`config.mk`:
```
export PLATFORM = ihp-sg13g2
export DESIGN_NAME = instr_mem_loader
export DESIGN_NICKNAME = d
export VERILOG_FILES = /design/src/rtl/instr_mem_loader.sv
export SDC_FILE = /design/constraint.sdc
export NUM_CORES = 1
export LEC_CHECK = 0
export ABC_AREA = 1
export BUFFER_PORTS_ARGS = -buffer_cell sg13g2_buf_2
export CORE_MARGIN = 20
export CORE_UTILIZATION = 54
export DETAILED_ROUTE_END_ITERATION = 10
export PLACE_DENSITY_LB_ADDON = 0.25
export REMOVE_ABC_BUFFERS = 1
export SYNTH_ARGS = -nofsm -noshare
export SYNTH_HDL_FRONTEND = slang
export SYNTH_SLANG_ARGS = --single-unit
export TNS_END_PERCENT = 10
```
`constraint.sdc`:
```
create_clock -name clk -period 1.31 [get_ports clk]
set_input_delay 0.131 -clock clk [delete_from_list [all_inputs] [get_ports clk]]
set_output_delay 0.131 -clock clk [all_outputs]
set_load 0.03 [all_outputs]
```
`src/rtl/instr_mem_loader.sv`:
```
// Packs a high-byte-first byte stream into 16-bit words and writes them to instruction memory, holding the CPU meanwhile.
// Optional macro LOADER_CHECKSUM_EN adds a trailing mod-256 checksum byte over all data bytes.
module instr_mem_loader #(
  parameter int ADDR_W = 4,
  parameter int DATA_W = 16
) (
  input  logic              clk,
  input  logic              reset,
  input  logic              start,
  input  logic              byte_valid,
  input  logic [7:0]        byte_data,
  output logic              byte_ready,
  output logic              mem_we,
  output logic [ADDR_W-1:0] mem_addr,
  output logic [DATA_W-1:0] mem_wdata,
  output logic              cpu_hold,
  output logic              busy,
  output logic              done,
  output logic              err
);

  localparam int DEPTH = 1 << ADDR_W;
  localparam int LW    = ADDR_W + 1;

`ifdef LOADER_CHECKSUM_EN
  typedef enum logic [2:0] {IDLE, LEN, HI, LO, WR, DONE, ERR, CSUM} state_t;
`else
  typedef enum logic [2:0] {IDLE, LEN, HI, LO, WR, DONE, ERR} state_t;
`endif

  state_t            state_q, state_d;
  logic [LW-1:0]     len_q, len_d;
  logic [ADDR_W-1:0] addr_q, addr_d;
  logic [DATA_W-1:0] wdata_q, wdata_d;
  logic              accept;
  logic              last_word;
`ifdef LOADER_CHECKSUM_EN
  logic [7:0]        csum_q, csum_d;
`endif

  always_ff @(posedge clk) begin
    if (reset) begin
      state_q <= IDLE;
      len_q   <= '0;
      addr_q  <= '0;
      wdata_q <= '0;
`ifdef LOADER_CHECKSUM_EN
      csum_q  <= '0;
`endif
    end else begin
      state_q <= state_d;
      len_q   <= len_d;
      addr_q  <= addr_d;
      wdata_q <= wdata_d;
`ifdef LOADER_CHECKSUM_EN
      csum_q  <= csum_d;
`endif
    end
  end

  // mem_addr doubles as the word counter, so the last word is addr == N-1.
  assign last_word = ({1'b0, addr_q} == (len_q - LW'(1)));
  assign accept    = byte_valid && byte_ready;

  always_comb begin
    state_d    = state_q;
    len_d      = len_q;
    addr_d     = addr_q;
    wdata_d    = wdata_q;
`ifdef LOADER_CHECKSUM_EN
    csum_d     = csum_q;
    byte_ready = (state_q == LEN) || (state_q == HI) || (state_q == LO) || (state_q == CSUM);
    busy       = (state_q == LEN) || (state_q == HI) || (state_q == LO) || (state_q == WR)
                 || (state_q == CSUM);
`else
    byte_ready = (state_q == LEN) || (state_q == HI) || (state_q == LO);
    busy       = (state_q == LEN) || (state_q == HI) || (state_q == LO) || (state_q == WR);
`endif
    mem_we     = (state_q == WR);
    done       = (state_q == DONE);
    err        = (state_q == ERR);
    // An aborted load keeps the CPU held so a partial program never runs.
    cpu_hold   = busy || err;

    unique case (state_q)
      IDLE, DONE, ERR: begin
        if (start) begin
          state_d = LEN;
          addr_d  = '0;
`ifdef LOADER_CHECKSUM_EN
          csum_d  = '0;
`endif
        end
      end
      LEN: begin
        if (accept) begin
          if ((byte_data == 8'd0) || (int'(byte_data) > DEPTH)) begin
            state_d = ERR;
          end else begin
            len_d   = LW'(byte_data);
            state_d = HI;
          end
        end
      end
      HI: begin
        if (accept) begin
          wdata_d[DATA_W-1 -: 8] = byte_data;
`ifdef LOADER_CHECKSUM_EN
          csum_d = csum_q + byte_data;
`endif
          state_d = LO;
        end
      end
      LO: begin
        if (accept) begin
          wdata_d[7:0] = byte_data;
`ifdef LOADER_CHECKSUM_EN
          csum_d = csum_q + byte_data;
`endif
          state_d = WR;
        end
      end
      WR: begin
        if (last_word) begin
`ifdef LOADER_CHECKSUM_EN
          state_d = CSUM;
`else
          state_d = DONE;
`endif
        end else begin
          addr_d  = addr_q + ADDR_W'(1);
          state_d = HI;
        end
      end
`ifdef LOADER_CHECKSUM_EN
      CSUM: begin
        if (accept) begin
          state_d = (byte_data == csum_q) ? DONE : ERR;
        end
      end
`endif
      default: state_d = IDLE;
    endcase
  end

  assign mem_addr  = addr_q;
  assign mem_wdata = wdata_q;

endmodule

```
### Word level (Yosys, flattened, before mapping)

Cells that the tools add are included.

| cells by class | value |
|---|---|
| add/subtract/negate cells | 2 |
| order comparisons | 1 |
| equality and inequality tests | 12 |
| muxes and demuxes | 10 |
| bitwise gates (word level) | 1 |
| reductions and logical operators | 15 |

Operators with widths:

| cell | count |
|---|---|
| 3-bit two-way mux | 6 |
| 3-bit one-hot mux with 5 select lines | 1 |
| 2-bit inequality test, second input constant | 5 |
| 3-bit == test, second input constant | 3 |
| 8-bit by 5-bit greater-than comparator with 1-bit output, second input constant | 1 |
| 8-bit zero test | 1 |
| 4-bit two-way mux | 2 |
| 4-bit one-hot mux with 2 select lines | 1 |
| 3-bit by 2-bit == test with 1-bit output, second input constant | 2 |
| 3-bit AND reduction | 2 |
| 4-bit by 5-bit == test with 1-bit output | 1 |
| 1-bit logical OR | 5 |
| 5-bit by 1-bit subtractor with 5-bit output, second input constant | 1 |
| 4-bit by 1-bit adder with 4-bit output, second input constant | 1 |
| 2-bit AND reduction | 2 |
| 4-bit AND reduction | 1 |
| 3-bit by 1-bit == test with 1-bit output, second input constant | 1 |
| 3-bit zero test | 1 |
| 3-bit OR reduction | 1 |
| 2-bit nonzero test | 1 |
| 1-bit logical AND | 1 |
| 1-bit inverter | 1 |

| word-level totals | value |
|---|---|
| register bits after elaboration | 28 |
| bits of input ports | 12 |
| output and inout port bits | 26 |
| word-level logic and storage cells | 46 |

### Longest topological paths before layout

Gate-level depths: netlist of the first run.

| depth | value |
|---|---|
| depth after elaboration | 6 |
| gate-level depth with buffers | 11 |
| gate-level depth less buffers | 11 |

### Least setup slack after synthesis of the first run

No wires, ideal clock.

| timing path | value |
|---|---|
| path kind | flip-flop to flip-flop |
| start point | register addr_q[1], in the netlist mem_addr[1] |
| end point | register addr_q[1], in the netlist mem_addr[1] |
| arrival time | 0.986 ns |
| data required time | 1.191 ns |
| slack | 0.205 ns |
| cell stages (with the launch flop) | 10 |
| clock period less this slack | 1.105 ns |
| path through | dfrbpq_1 xor2_1 nand2_1 nand2_1 nor2b_2 nand3_1 nand2_2 inv_2 nor2_1 nor2_1 |

| on the way | value |
|---|---|
| word-level cells in the longest chain between the ends | 3 |
| elaborated cells between the ends (all ways) | 6 |

Ends and longest elaborated chain:

| element | line | RTL |
|---|---|---|
| start: declaration | 33 | `logic [ADDR_W-1:0] addr_q, addr_d;` |
| start signal: assignment | 53 | `addr_q <= addr_d;` |
| 4-bit by 1-bit adder with 4-bit output / 4-bit by 5-bit == test with 1-bit output (equally long branches) | 131, 62 |  |
| 4-bit two-way mux / 2-bit inequality test (equally long branches) | - |  |
| 4-bit one-hot mux with 2 select lines / 3-bit AND reduction (equally long branches) | - |  |

Several ways; a longest one is shown, not always the timed one. The select of a mux whose other input is x is not followed.
A chain may end at the register's enable or synchronous reset.

### Worst setup path in the final report of the first run

| timing path | value |
|---|---|
| start point | register addr_q[1], in the netlist mem_addr[1] |
| end point | register addr_q[2], in the netlist mem_addr[2] |

Same word-level chain as after synthesis.

==> metrics.yaml, run 1 <==
avgSynthCellArea_um2: 14.1
syn_area_um2: 2810
fin_cells: 269
synth_top_cell_by_area: "dfrbpq_1"
ant_nets: 0
min_from: "reset"
io_pins: 38
cp_max_fo: 7
drt_iter0_markers: 131
std_cell_rows: 18
leakage_nw: 105
grt_start_max_net_pins: 9
p_seq_frac: 0.549
synth_ff_type: "dfrbpq_1"
die_x_um: 112
die_y_um: 112
cp_data_required_time_ns: 1.39
drive_gt1_frac: 0.230
netlist_instances: 199
antennaDiodeCount: 0
regArea_um2: 1370
arrival_ns: 1.29
cts_root_buf: "buf_4"
clock_power_share: 0.118
antenna_found_initial: 0
ir_drop_v: 0.00651
path_class: "reg2reg"
cts_resized: 0
grt_use_total: 0.0587
p_switching_uw: 861
wl_per_cell_um: 19.5
fin_total_pwr_mw: 2.66
worstMarginPinSlew_ns: 0.244
cts_buffers: 5
clock-sinks: 28
maxCapViolCount: 0
vias_per_cell: 5.26
synth_area_leaders: "dfrbpq_1, o21ai_1, a21oi_1"
multi_input_area_um2: 1180
synth_seq_cells: 28
netlist_top_cells_count: "dfrbpq_1, inv_1, o21ai_1, a21oi_1, nor2_1"
setup_viol_count_final: 0
area_delta_synth_final_pct: 21.6
drv_slew: 0
critPathLaunch: "mem_addr[1]"
swShare: 0.324
fin_tns_setup_ns: 0
pwr-share-comb: 0.333
core_um2: 4870
yosys_warnings: 1
slew_headroom: 0.903
grt_pass1_vias: 1341
dpl.hpwl_mm: 4.16
routed_wl_mm: 5.24
grt.overflow.total: 0
gp_congestion: 0.511
ys_types: 22
port_buffers: 37
fin_crit_ns: 1.21
cts.htree.levels: 2
power_density_nw_per_um2: 777
hold_class: "in2reg"
fin_crit_sh: 0.923
n_tap_cell: 0
crit_path_start_kind: "flop"
grt_pass1_wl_mm: 8.04
clk_latency_ns: 0.19
place_inst: 263
yosysTopAreaCellShare: 0.488
routed-via-count: 1414
tritoncts: "built"
first_pass_iters: 4
die-area_um2: 12600
hold_viol: 0
drcViolationCount: 0
max-clock-path-buffers: 2
path_clk_slew_ns: 0.05
rsz0062_at_grt: "no"
nNetsFinal: 283
drv_fanout: 0
fmax_mhz: 827
fill_cells: 249
fin_worst_skew_ns: 0.00177
status: "finished clean"
yosysSeqAreaShare: 0.488
rr_startpoint: "mem_addr[1]"
initial_core_util: 0.577
p_int_mw: 1.79
cp-end-kind: "flop"
## area by class of cell
| type | instances | area share |
|---|---|---|
| tie cells | 28 | 0.0595 |
| flip-flops and latches | 28 | 0.401 |
| inverters | 33 | 0.0563 |
| clock buffers | 5 | 0.0212 |
| multi-input cells | 131 | 0.344 |
| repair buffers | 44 | 0.117 |
## per-stage QoR
step	utilization	setup slack (ns)	area (um2)	hold slack, ns
2_1_floorplan	-	0.205	2940	0.184
3_3_place_gp	0.684	0.165	3330	0.274
3_5_place_dp	0.684	0.131	3330	0.278
4_1_cts	0.699	0.117	3400	0.0919
5_1_grt	0.702	0.0137	3420	0.0941
6_report	0.702	0.100	3420	0.101
## worst max-delay path, cell delays in order (launching register included)
cell      delay, ns
dfrbpq_1       0.28
xor2_1         0.15
nand2_1        0.06
nand2_1        0.04
nor2b_2        0.11
nand3_1        0.16
buf_4          0.13
nand3_1        0.05
nand2_1        0.06
nor2_1         0.05
## cell families after synthesis
| family | after synthesis | share of synthesized area |
|---|---|---|
| other | 1 | 0.00258 |
| XOR/XNOR | 5 | 0.0258 |
| AO/OA/AOI/OAI | 48 | 0.155 |
| buffers and inverters | 39 | 0.0904 |
| flip-flops | 28 | 0.488 |
| AND/OR/NAND/NOR | 78 | 0.238 |
## path summary, 6_finish.rpt
| path | endpoint | slack, ns | cells after the start |
|---|---|---|---|
| worst max-delay path | mem_addr[2] | 0.10 | 9 |
| worst min-delay path | mem_addr[3] | 0.10 | 2 |
| worst max register to register | mem_addr[2] | 0.10 | 9 |
| worst min register to register | mem_wdata[0] | 0.29 | 2 |
## power groups by stage
stage	Sequential (mW)	Clock [mW]	Combinational, mW
after global placement	1.47	0	0.855
final	1.46	0.313	0.885
after global routing	1.47	0.354	0.981
after floorplan	1.54	0	0.516
after detailed placement	1.48	0	0.870
after CTS	1.46	0.326	0.877
## what timing repair did
action                                  CTS  global route
hold buffers                              0             0
setup buffers                             0             1
endpoints found under the setup margin    0             2
## registers in the layout (all words and copies together), names as in the netlist
signal / count
mem_addr: 4
state_q: 3
mem_wdata: 16
len_q: 5
## layout by cell type, fill, tap and decap left out, types with 3 or more instances in the layout
cell      Yosys  routed
nand2_1      21      21
dfrbpq_1     28      28
nor2b_2       3       3
xnor2_1       3       3
nor2_1       22      22
inv_1        28      28
nor2_2        3       3
tiehi         1      28
buf_1         4       5
buf_4         0       7
nor3_1        9       9
nand2_2       6       6
a21oi_1      23      23
o21ai_1      25      25
inv_2         4       4
nand3_1      10      10
buf_2         1      37
## per-layer routing
layer   share of wire  wire (um)  vias to the layer above  global-route usage
Metal3           0.39       2040                       45              0.0802
Metal1              -          -                      773                   -
Metal4          0.054        283                        0             0.00312
Metal5              0          0                        -                   0
Metal2           0.56       2910                      596               0.163
Note: power is estimated with default switching activity, not from simulation.
==> run 2: changes to the inputs <==
--- a/config.mk
+++ b/config.mk
@@ -10,7 +10,7 @@
 export CORE_MARGIN = 20
 export CORE_UTILIZATION = 54
 export DETAILED_ROUTE_END_ITERATION = 10
-export PLACE_DENSITY_LB_ADDON = 0.25
+export PLACE_DENSITY_LB_ADDON = 0.15
 export REMOVE_ABC_BUFFERS = 1
 export SYNTH_ARGS = -nofsm -noshare
 export SYNTH_HDL_FRONTEND = slang
==> run 2 against run 1 <==
Against the previous run:
- via count down 5.0%
- sequential power is essentially flat
- clock skew fell by 0.0010 ns
- setup slack better by 0.058 ns
- sequential share of layout area rose by 0.26 points
- cell area down 0.64%
- first-iteration DRC count shrank 60%
- flip-flop and latch count is the same
- final cell count is 0.37% lower
- critical endpoint unchanged
- largest cell class unchanged
- largest power group unchanged
==> metrics.yaml, run 2 (synthesized netlist as in run 1, its figures left out) <==
wl_per_cell_um: 18.6  # -4.7%
fin_tns_setup_ns: 0  # unchanged
clock-sinks: 28  # unchanged
leakage_nw: 106  # +1.0%
cts_setup_buffers: 0  # unchanged
maxCapViolCount: 0  # unchanged
area_delta_synth_final_pct: 20.9
layout_setup_ws_ns: 0.158  # +0.0578 ns
gp_congestion: 0.498  # -2.7%
initial_core_util: 0.577  # unchanged
hold_viol: 0  # unchanged
antennaDiodeCount: 0  # unchanged
fin_worst_skew_ns: 0.000741  # -0.00103 ns
worst_path_max_delay_cell: "dfrbpq_1"
nNetsFinal: 282  # -0.35%
largest_reg_flops: 16  # unchanged
hold_class: "in2reg"
cts_root_buf: "buf_4"
die_y_um: 112  # unchanged
crit_family: "simple AND/OR/NAND/NOR gates"
drive_gt1_frac: 0.224  # -0.00660
rsz0062_at_grt: "no"
fmax_mhz: 868  # +5.0%
setup_viol_count_final: 0  # unchanged
status: "finished clean"
crit_path_start_kind: "flop"
dp_slack_ns: 0.174  # +0.0427 ns
grt_start_max_net_pins: 9  # unchanged
crit_path_cell_trace: "xor2_1 -> nand2_1 -> nand2_1 -> nor2b_2 -> nand3_1 -> nand2_2 -> inv_2 -> nor2_1 -> nor2_1"
cp-end-kind: "flop"
drcViolationCount: 0  # unchanged
core_um2: 4870  # unchanged
path_buf_inv: 1  # unchanged
fin_crit_ns: 1.15  # -0.0578 ns
fin_crit_sh: 0.879  # -0.0441
die_x_um: 112  # unchanged
cp_data_required_time_ns: 1.39  # about the same
drv_slew: 0  # unchanged
ant_nets: 0  # unchanged
worstMarginPinSlew_ns: 0.226  # -0.0176 ns
drv_fanout: 0  # unchanged
path_clk_slew_ns: 0.05  # about the same
dpl.hpwl_mm: 4.05  # -2.8%
place_area_um2: 3320  # -0.22%
cts_buffers: 5  # unchanged
slew_headroom: 0.910  # +0.00704
grt_pass1_wl_mm: 8.13  # +1.1%
cp_max_fo: 7  # unchanged
routed_wl_mm: 4.97  # -5.1%
fin_total_pwr_mw: 2.63  # -0.96%
arrival_ns: 1.24  # -0.05 ns
power_density_nw_per_um2: 775  # -0.33%
layout_commonest_cell: "buf_2"
cts_resized: 0  # unchanged
max_stage_delay_ns: 0.27  # about the same
grt.overflow.total: 0  # unchanged
std_cell_rows: 18  # unchanged
port_buffers: 37  # unchanged
io_pins: 38  # unchanged
drt_iter0_markers: 52  # -60%
grt_use_total: 0.0584  # -0.000334
ir_drop_v: 0.00653  # +0.18%
stdcell_area_um2: 3390  # -0.64%
layout_common_cells: "buf_2, inv_1, dfrbpq_1, tiehi, o21ai_1"
first_pass_iters: 4  # unchanged
clk_latency_ns: 0.19  # about the same
n_tap_cell: 0  # unchanged
die-area_um2: 12600  # unchanged
grt_pass1_vias: 1385  # +3.3%
cts.htree.levels: 2  # unchanged
vias_per_cell: 5.01  # -4.7%
path_class: "reg2reg"
max-clock-path-buffers: 2  # unchanged
tritoncts: "built"
cts_hold_buf: 0  # unchanged
routed-via-count: 1343  # -5.0%
antenna_found_initial: 0  # unchanged
## run 2: cell types whose count changed in the layout (fill, tap and decap cells not counted)
cell and delta:
buf_1 +1, buf_4 -2
## run 2: worst paths after layout
kind	from	to	slack, ns	cells after the start
min reg2reg	mem_wdata[14]	mem_wdata[14]	0.29	2
max	mem_addr[1]	mem_addr[2]	0.16	9
min	reset	mem_addr[3]	0.11	2
max reg2reg	mem_addr[1]	mem_addr[2]	0.16	9
## run 2: power breakdown
group	internal (mW)	switching, mW
clock network	0.141	0.168
logic	0.299	0.568
registers	1.35	0.101
## run 2: cell type report
class                   instances  area (um2)
fillers                       259        1470
flip-flops and latches         28        1370
multi-input cells             131        1180
repair buffers                 43         379
tie cells                      28         203
clock buffers                   5        72.6
inverters                      33         192
## run 2: per-stage QoR
step,hold WS [ns],utilization,instances
floorplan,0.184,-,220
CTS,0.102,0.698,268
global route,0.104,0.698,268
global placement,0.275,0.683,263
finish,0.106,0.698,268
detailed placement,0.277,0.683,263
## run 2: layer usage
metal	up-vias	track usage	routed length (um)
Metal5	-	0	0
Metal4	0	0.00117	128
Metal3	23	0.0855	1990
Metal2	551	0.157	2850
Metal1	769	-	-
==> run 3: changes to the inputs <==
--- a/config.mk
+++ b/config.mk
@@ -9,6 +9,7 @@
 export BUFFER_PORTS_ARGS = -buffer_cell sg13g2_buf_2
 export CORE_MARGIN = 20
 export CORE_UTILIZATION = 54
+export CTS_BUF_LIST = sg13g2_buf_16
 export DETAILED_ROUTE_END_ITERATION = 10
 export PLACE_DENSITY_LB_ADDON = 0.15
 export REMOVE_ABC_BUFFERS = 1
==> run 3 against run 2 <==
Against the previous run:
- clock skew increased by 0.00051 ns
- clock-buffer cell count unchanged
- register-to-register slack about the same
- via count increased by 4.5%
- critical path type unchanged
- fmax decreased by 0.74%
- critical path depth unchanged
- sequential share of layout area decreased by 1.8 points
- largest cell class unchanged
- combinational power about the same
- sequential power about the same
- die area unchanged
- cell area increased by 4.5%
==> metrics.yaml, run 3 (synthesized netlist as in run 1, its figures left out) <==
status: "finished clean"
ant_nets: 0  # unchanged
layout_common_cells: "buf_2, inv_1, dfrbpq_1, tiehi, o21ai_1"
power_density_nw_per_um2: 877  # +13%
cts_buffers: 5  # unchanged
fin_tns_setup_ns: 0  # unchanged
path_class: "reg2reg"
drv_fanout: 0  # unchanged
path_clk_slew_ns: 0.02  # -0.03 ns
clock_power_share: 0.250  # +0.132
worstMarginPinSlew_ns: 0.231  # +0.00478 ns
worst_path_max_delay_cell: "dfrbpq_1"
hold_class: "in2reg"
tritoncts: "built"
grt_start_max_net_pins: 9  # unchanged
vias_per_cell: 5.24  # +4.5%
rsz0062_at_grt: "no"
die-area_um2: 12600  # unchanged
cts_setup_buffers: 0  # unchanged
die_x_um: 112  # unchanged
port_buffers: 37  # unchanged
rr_startpoint: "mem_addr[1]"
die_y_um: 112  # unchanged
initial_core_util: 0.577  # unchanged
crit_family: "simple AND/OR/NAND/NOR gates"
cts_resized: 0  # unchanged
std_cell_rows: 18  # unchanged
slew_headroom: 0.908  # -0.00191
crit_path_start_kind: "flop"
nNetsFinal: 282  # unchanged
antennaDiodeCount: 0  # unchanged
grt.overflow.total: 0  # unchanged
routed_wl_mm: 5.13  # +3.2%
grt_pass1_vias: 1377  # -0.58%
area_delta_synth_final_pct: 26.4
wl_per_cell_um: 19.1  # +3.2%
drcViolationCount: 0  # unchanged
path_buf_inv: 1  # unchanged
setup_viol_count_final: 0  # unchanged
grt_use_total: 0.0599  # +0.00150
hold_viol: 0  # unchanged
maxCapViolCount: 0  # unchanged
first_pass_iters: 5  # +1
layout_setup_ws_ns: 0.150  # -0.00853 ns
antenna_found_initial: 0  # unchanged
clock-sinks: 28  # unchanged
max_stage_delay_ns: 0.25  # -0.02 ns
grt_pass1_wl_mm: 8.29  # +2.0%
drive_gt1_frac: 0.224  # unchanged
fill_cells: 243  # -6.2%
drv_slew: 0  # unchanged
ir_drop_v: 0.00894  # +37%
gp_congestion: 0.498  # unchanged
crit_path_cell_trace: "xor2_1 -> nand2_1 -> nand2_1 -> nor2b_2 -> nand3_1 -> nand2_2 -> inv_2 -> nor2_1 -> nor2_1"
cp_max_fo: 7  # unchanged
fin_worst_skew_ns: 0.00125  # +0.000507 ns
p_switching_uw: 897  # +7.2%
io_pins: 38  # unchanged
cts_root_buf: "buf_16"
routed-via-count: 1403  # +4.5%
min_from: "reset"
clk_latency_ns: 0.13  # -0.06 ns
n_tap_cell: 0  # unchanged
fin_crit_ns: 1.16  # +0.00853 ns
core_um2: 4870  # unchanged
fin_crit_sh: 0.886  # +0.00651
cp_data_required_time_ns: 1.33  # -0.06 ns
pwr-share-comb: 0.279  # -0.051
largest_reg_flops: 16  # unchanged
dpl.hpwl_mm: 4.05  # unchanged
leakage_nw: 102  # -4.0%
arrival_ns: 1.18  # -0.06 ns
critPathLaunch: "mem_addr[1]"
dp_slack_ns: 0.174  # unchanged
fmax_mhz: 862  # -0.74%
cp-end-kind: "flop"
drt_iter0_markers: 51  # -1.9%
layout_commonest_cell: "buf_2"
max-clock-path-buffers: 2  # unchanged
holdWs_ns: 0.169  # +0.0628 ns
cts_hold_buf: 0  # unchanged
p_int_mw: 2.21  # +24%
cts.htree.levels: 2  # unchanged
swShare: 0.288  # -0.0300
rrSetupSlack_ns: 0.15  # about the same
p_seq_frac: 0.471  # -0.081
-- run 3: cell count changes in the layout (fill, tap and decap cells not counted) --
cell / change
buf_4: -5
buf_16: +5
-- run 3: path summary, 6_finish.rpt --
path | end | cells after the start
worst max-delay path | mem_addr[2] | 9
worst min-delay path | mem_addr[3] | 2
worst max register to register | mem_addr[2] | 9
worst min register to register | mem_wdata[14] | 2
-- run 3: power groups by stage --
stage                     logic, mW  registers, mW  clock network [mW]
after detailed placement      0.864           1.47                   0
after global routing          0.964           1.48               0.821
after CTS                     0.874           1.47               0.793
after global placement        0.853           1.47                   0
final                         0.869           1.46               0.778
after floorplan               0.516           1.54                   0
-- run 3: routing by layer --
layer	up-vias	routed length [um]	track usage
Metal3	37	1990	0.0837
Metal4	0	168	0
Metal5	-	0	0
Metal1	772	-	-
Metal2	594	2970	0.167
-- run 3: cell type report --
class | count | area, um2 | share of cell area
clock buffers | 5 | 227 | 0.0639
flip-flops and latches | 28 | 1370 | 0.387
tie cells | 28 | 203 | 0.0573
inverters | 33 | 192 | 0.0542
multi-input cells | 131 | 1180 | 0.331
repair buffers | 43 | 379 | 0.107
-- run 3: through the flow --
step | power [mW] | cells | util | area (um2)
2_1_floorplan | 2.06 | 220 | - | 2940
3_3_place_gp | 2.32 | 263 | 0.683 | 3320
6_report | 3.11 | 268 | 0.729 | 3550
3_5_place_dp | 2.34 | 263 | 0.683 | 3320
4_1_cts | 3.13 | 268 | 0.729 | 3550
5_1_grt | 3.26 | 268 | 0.729 | 3550
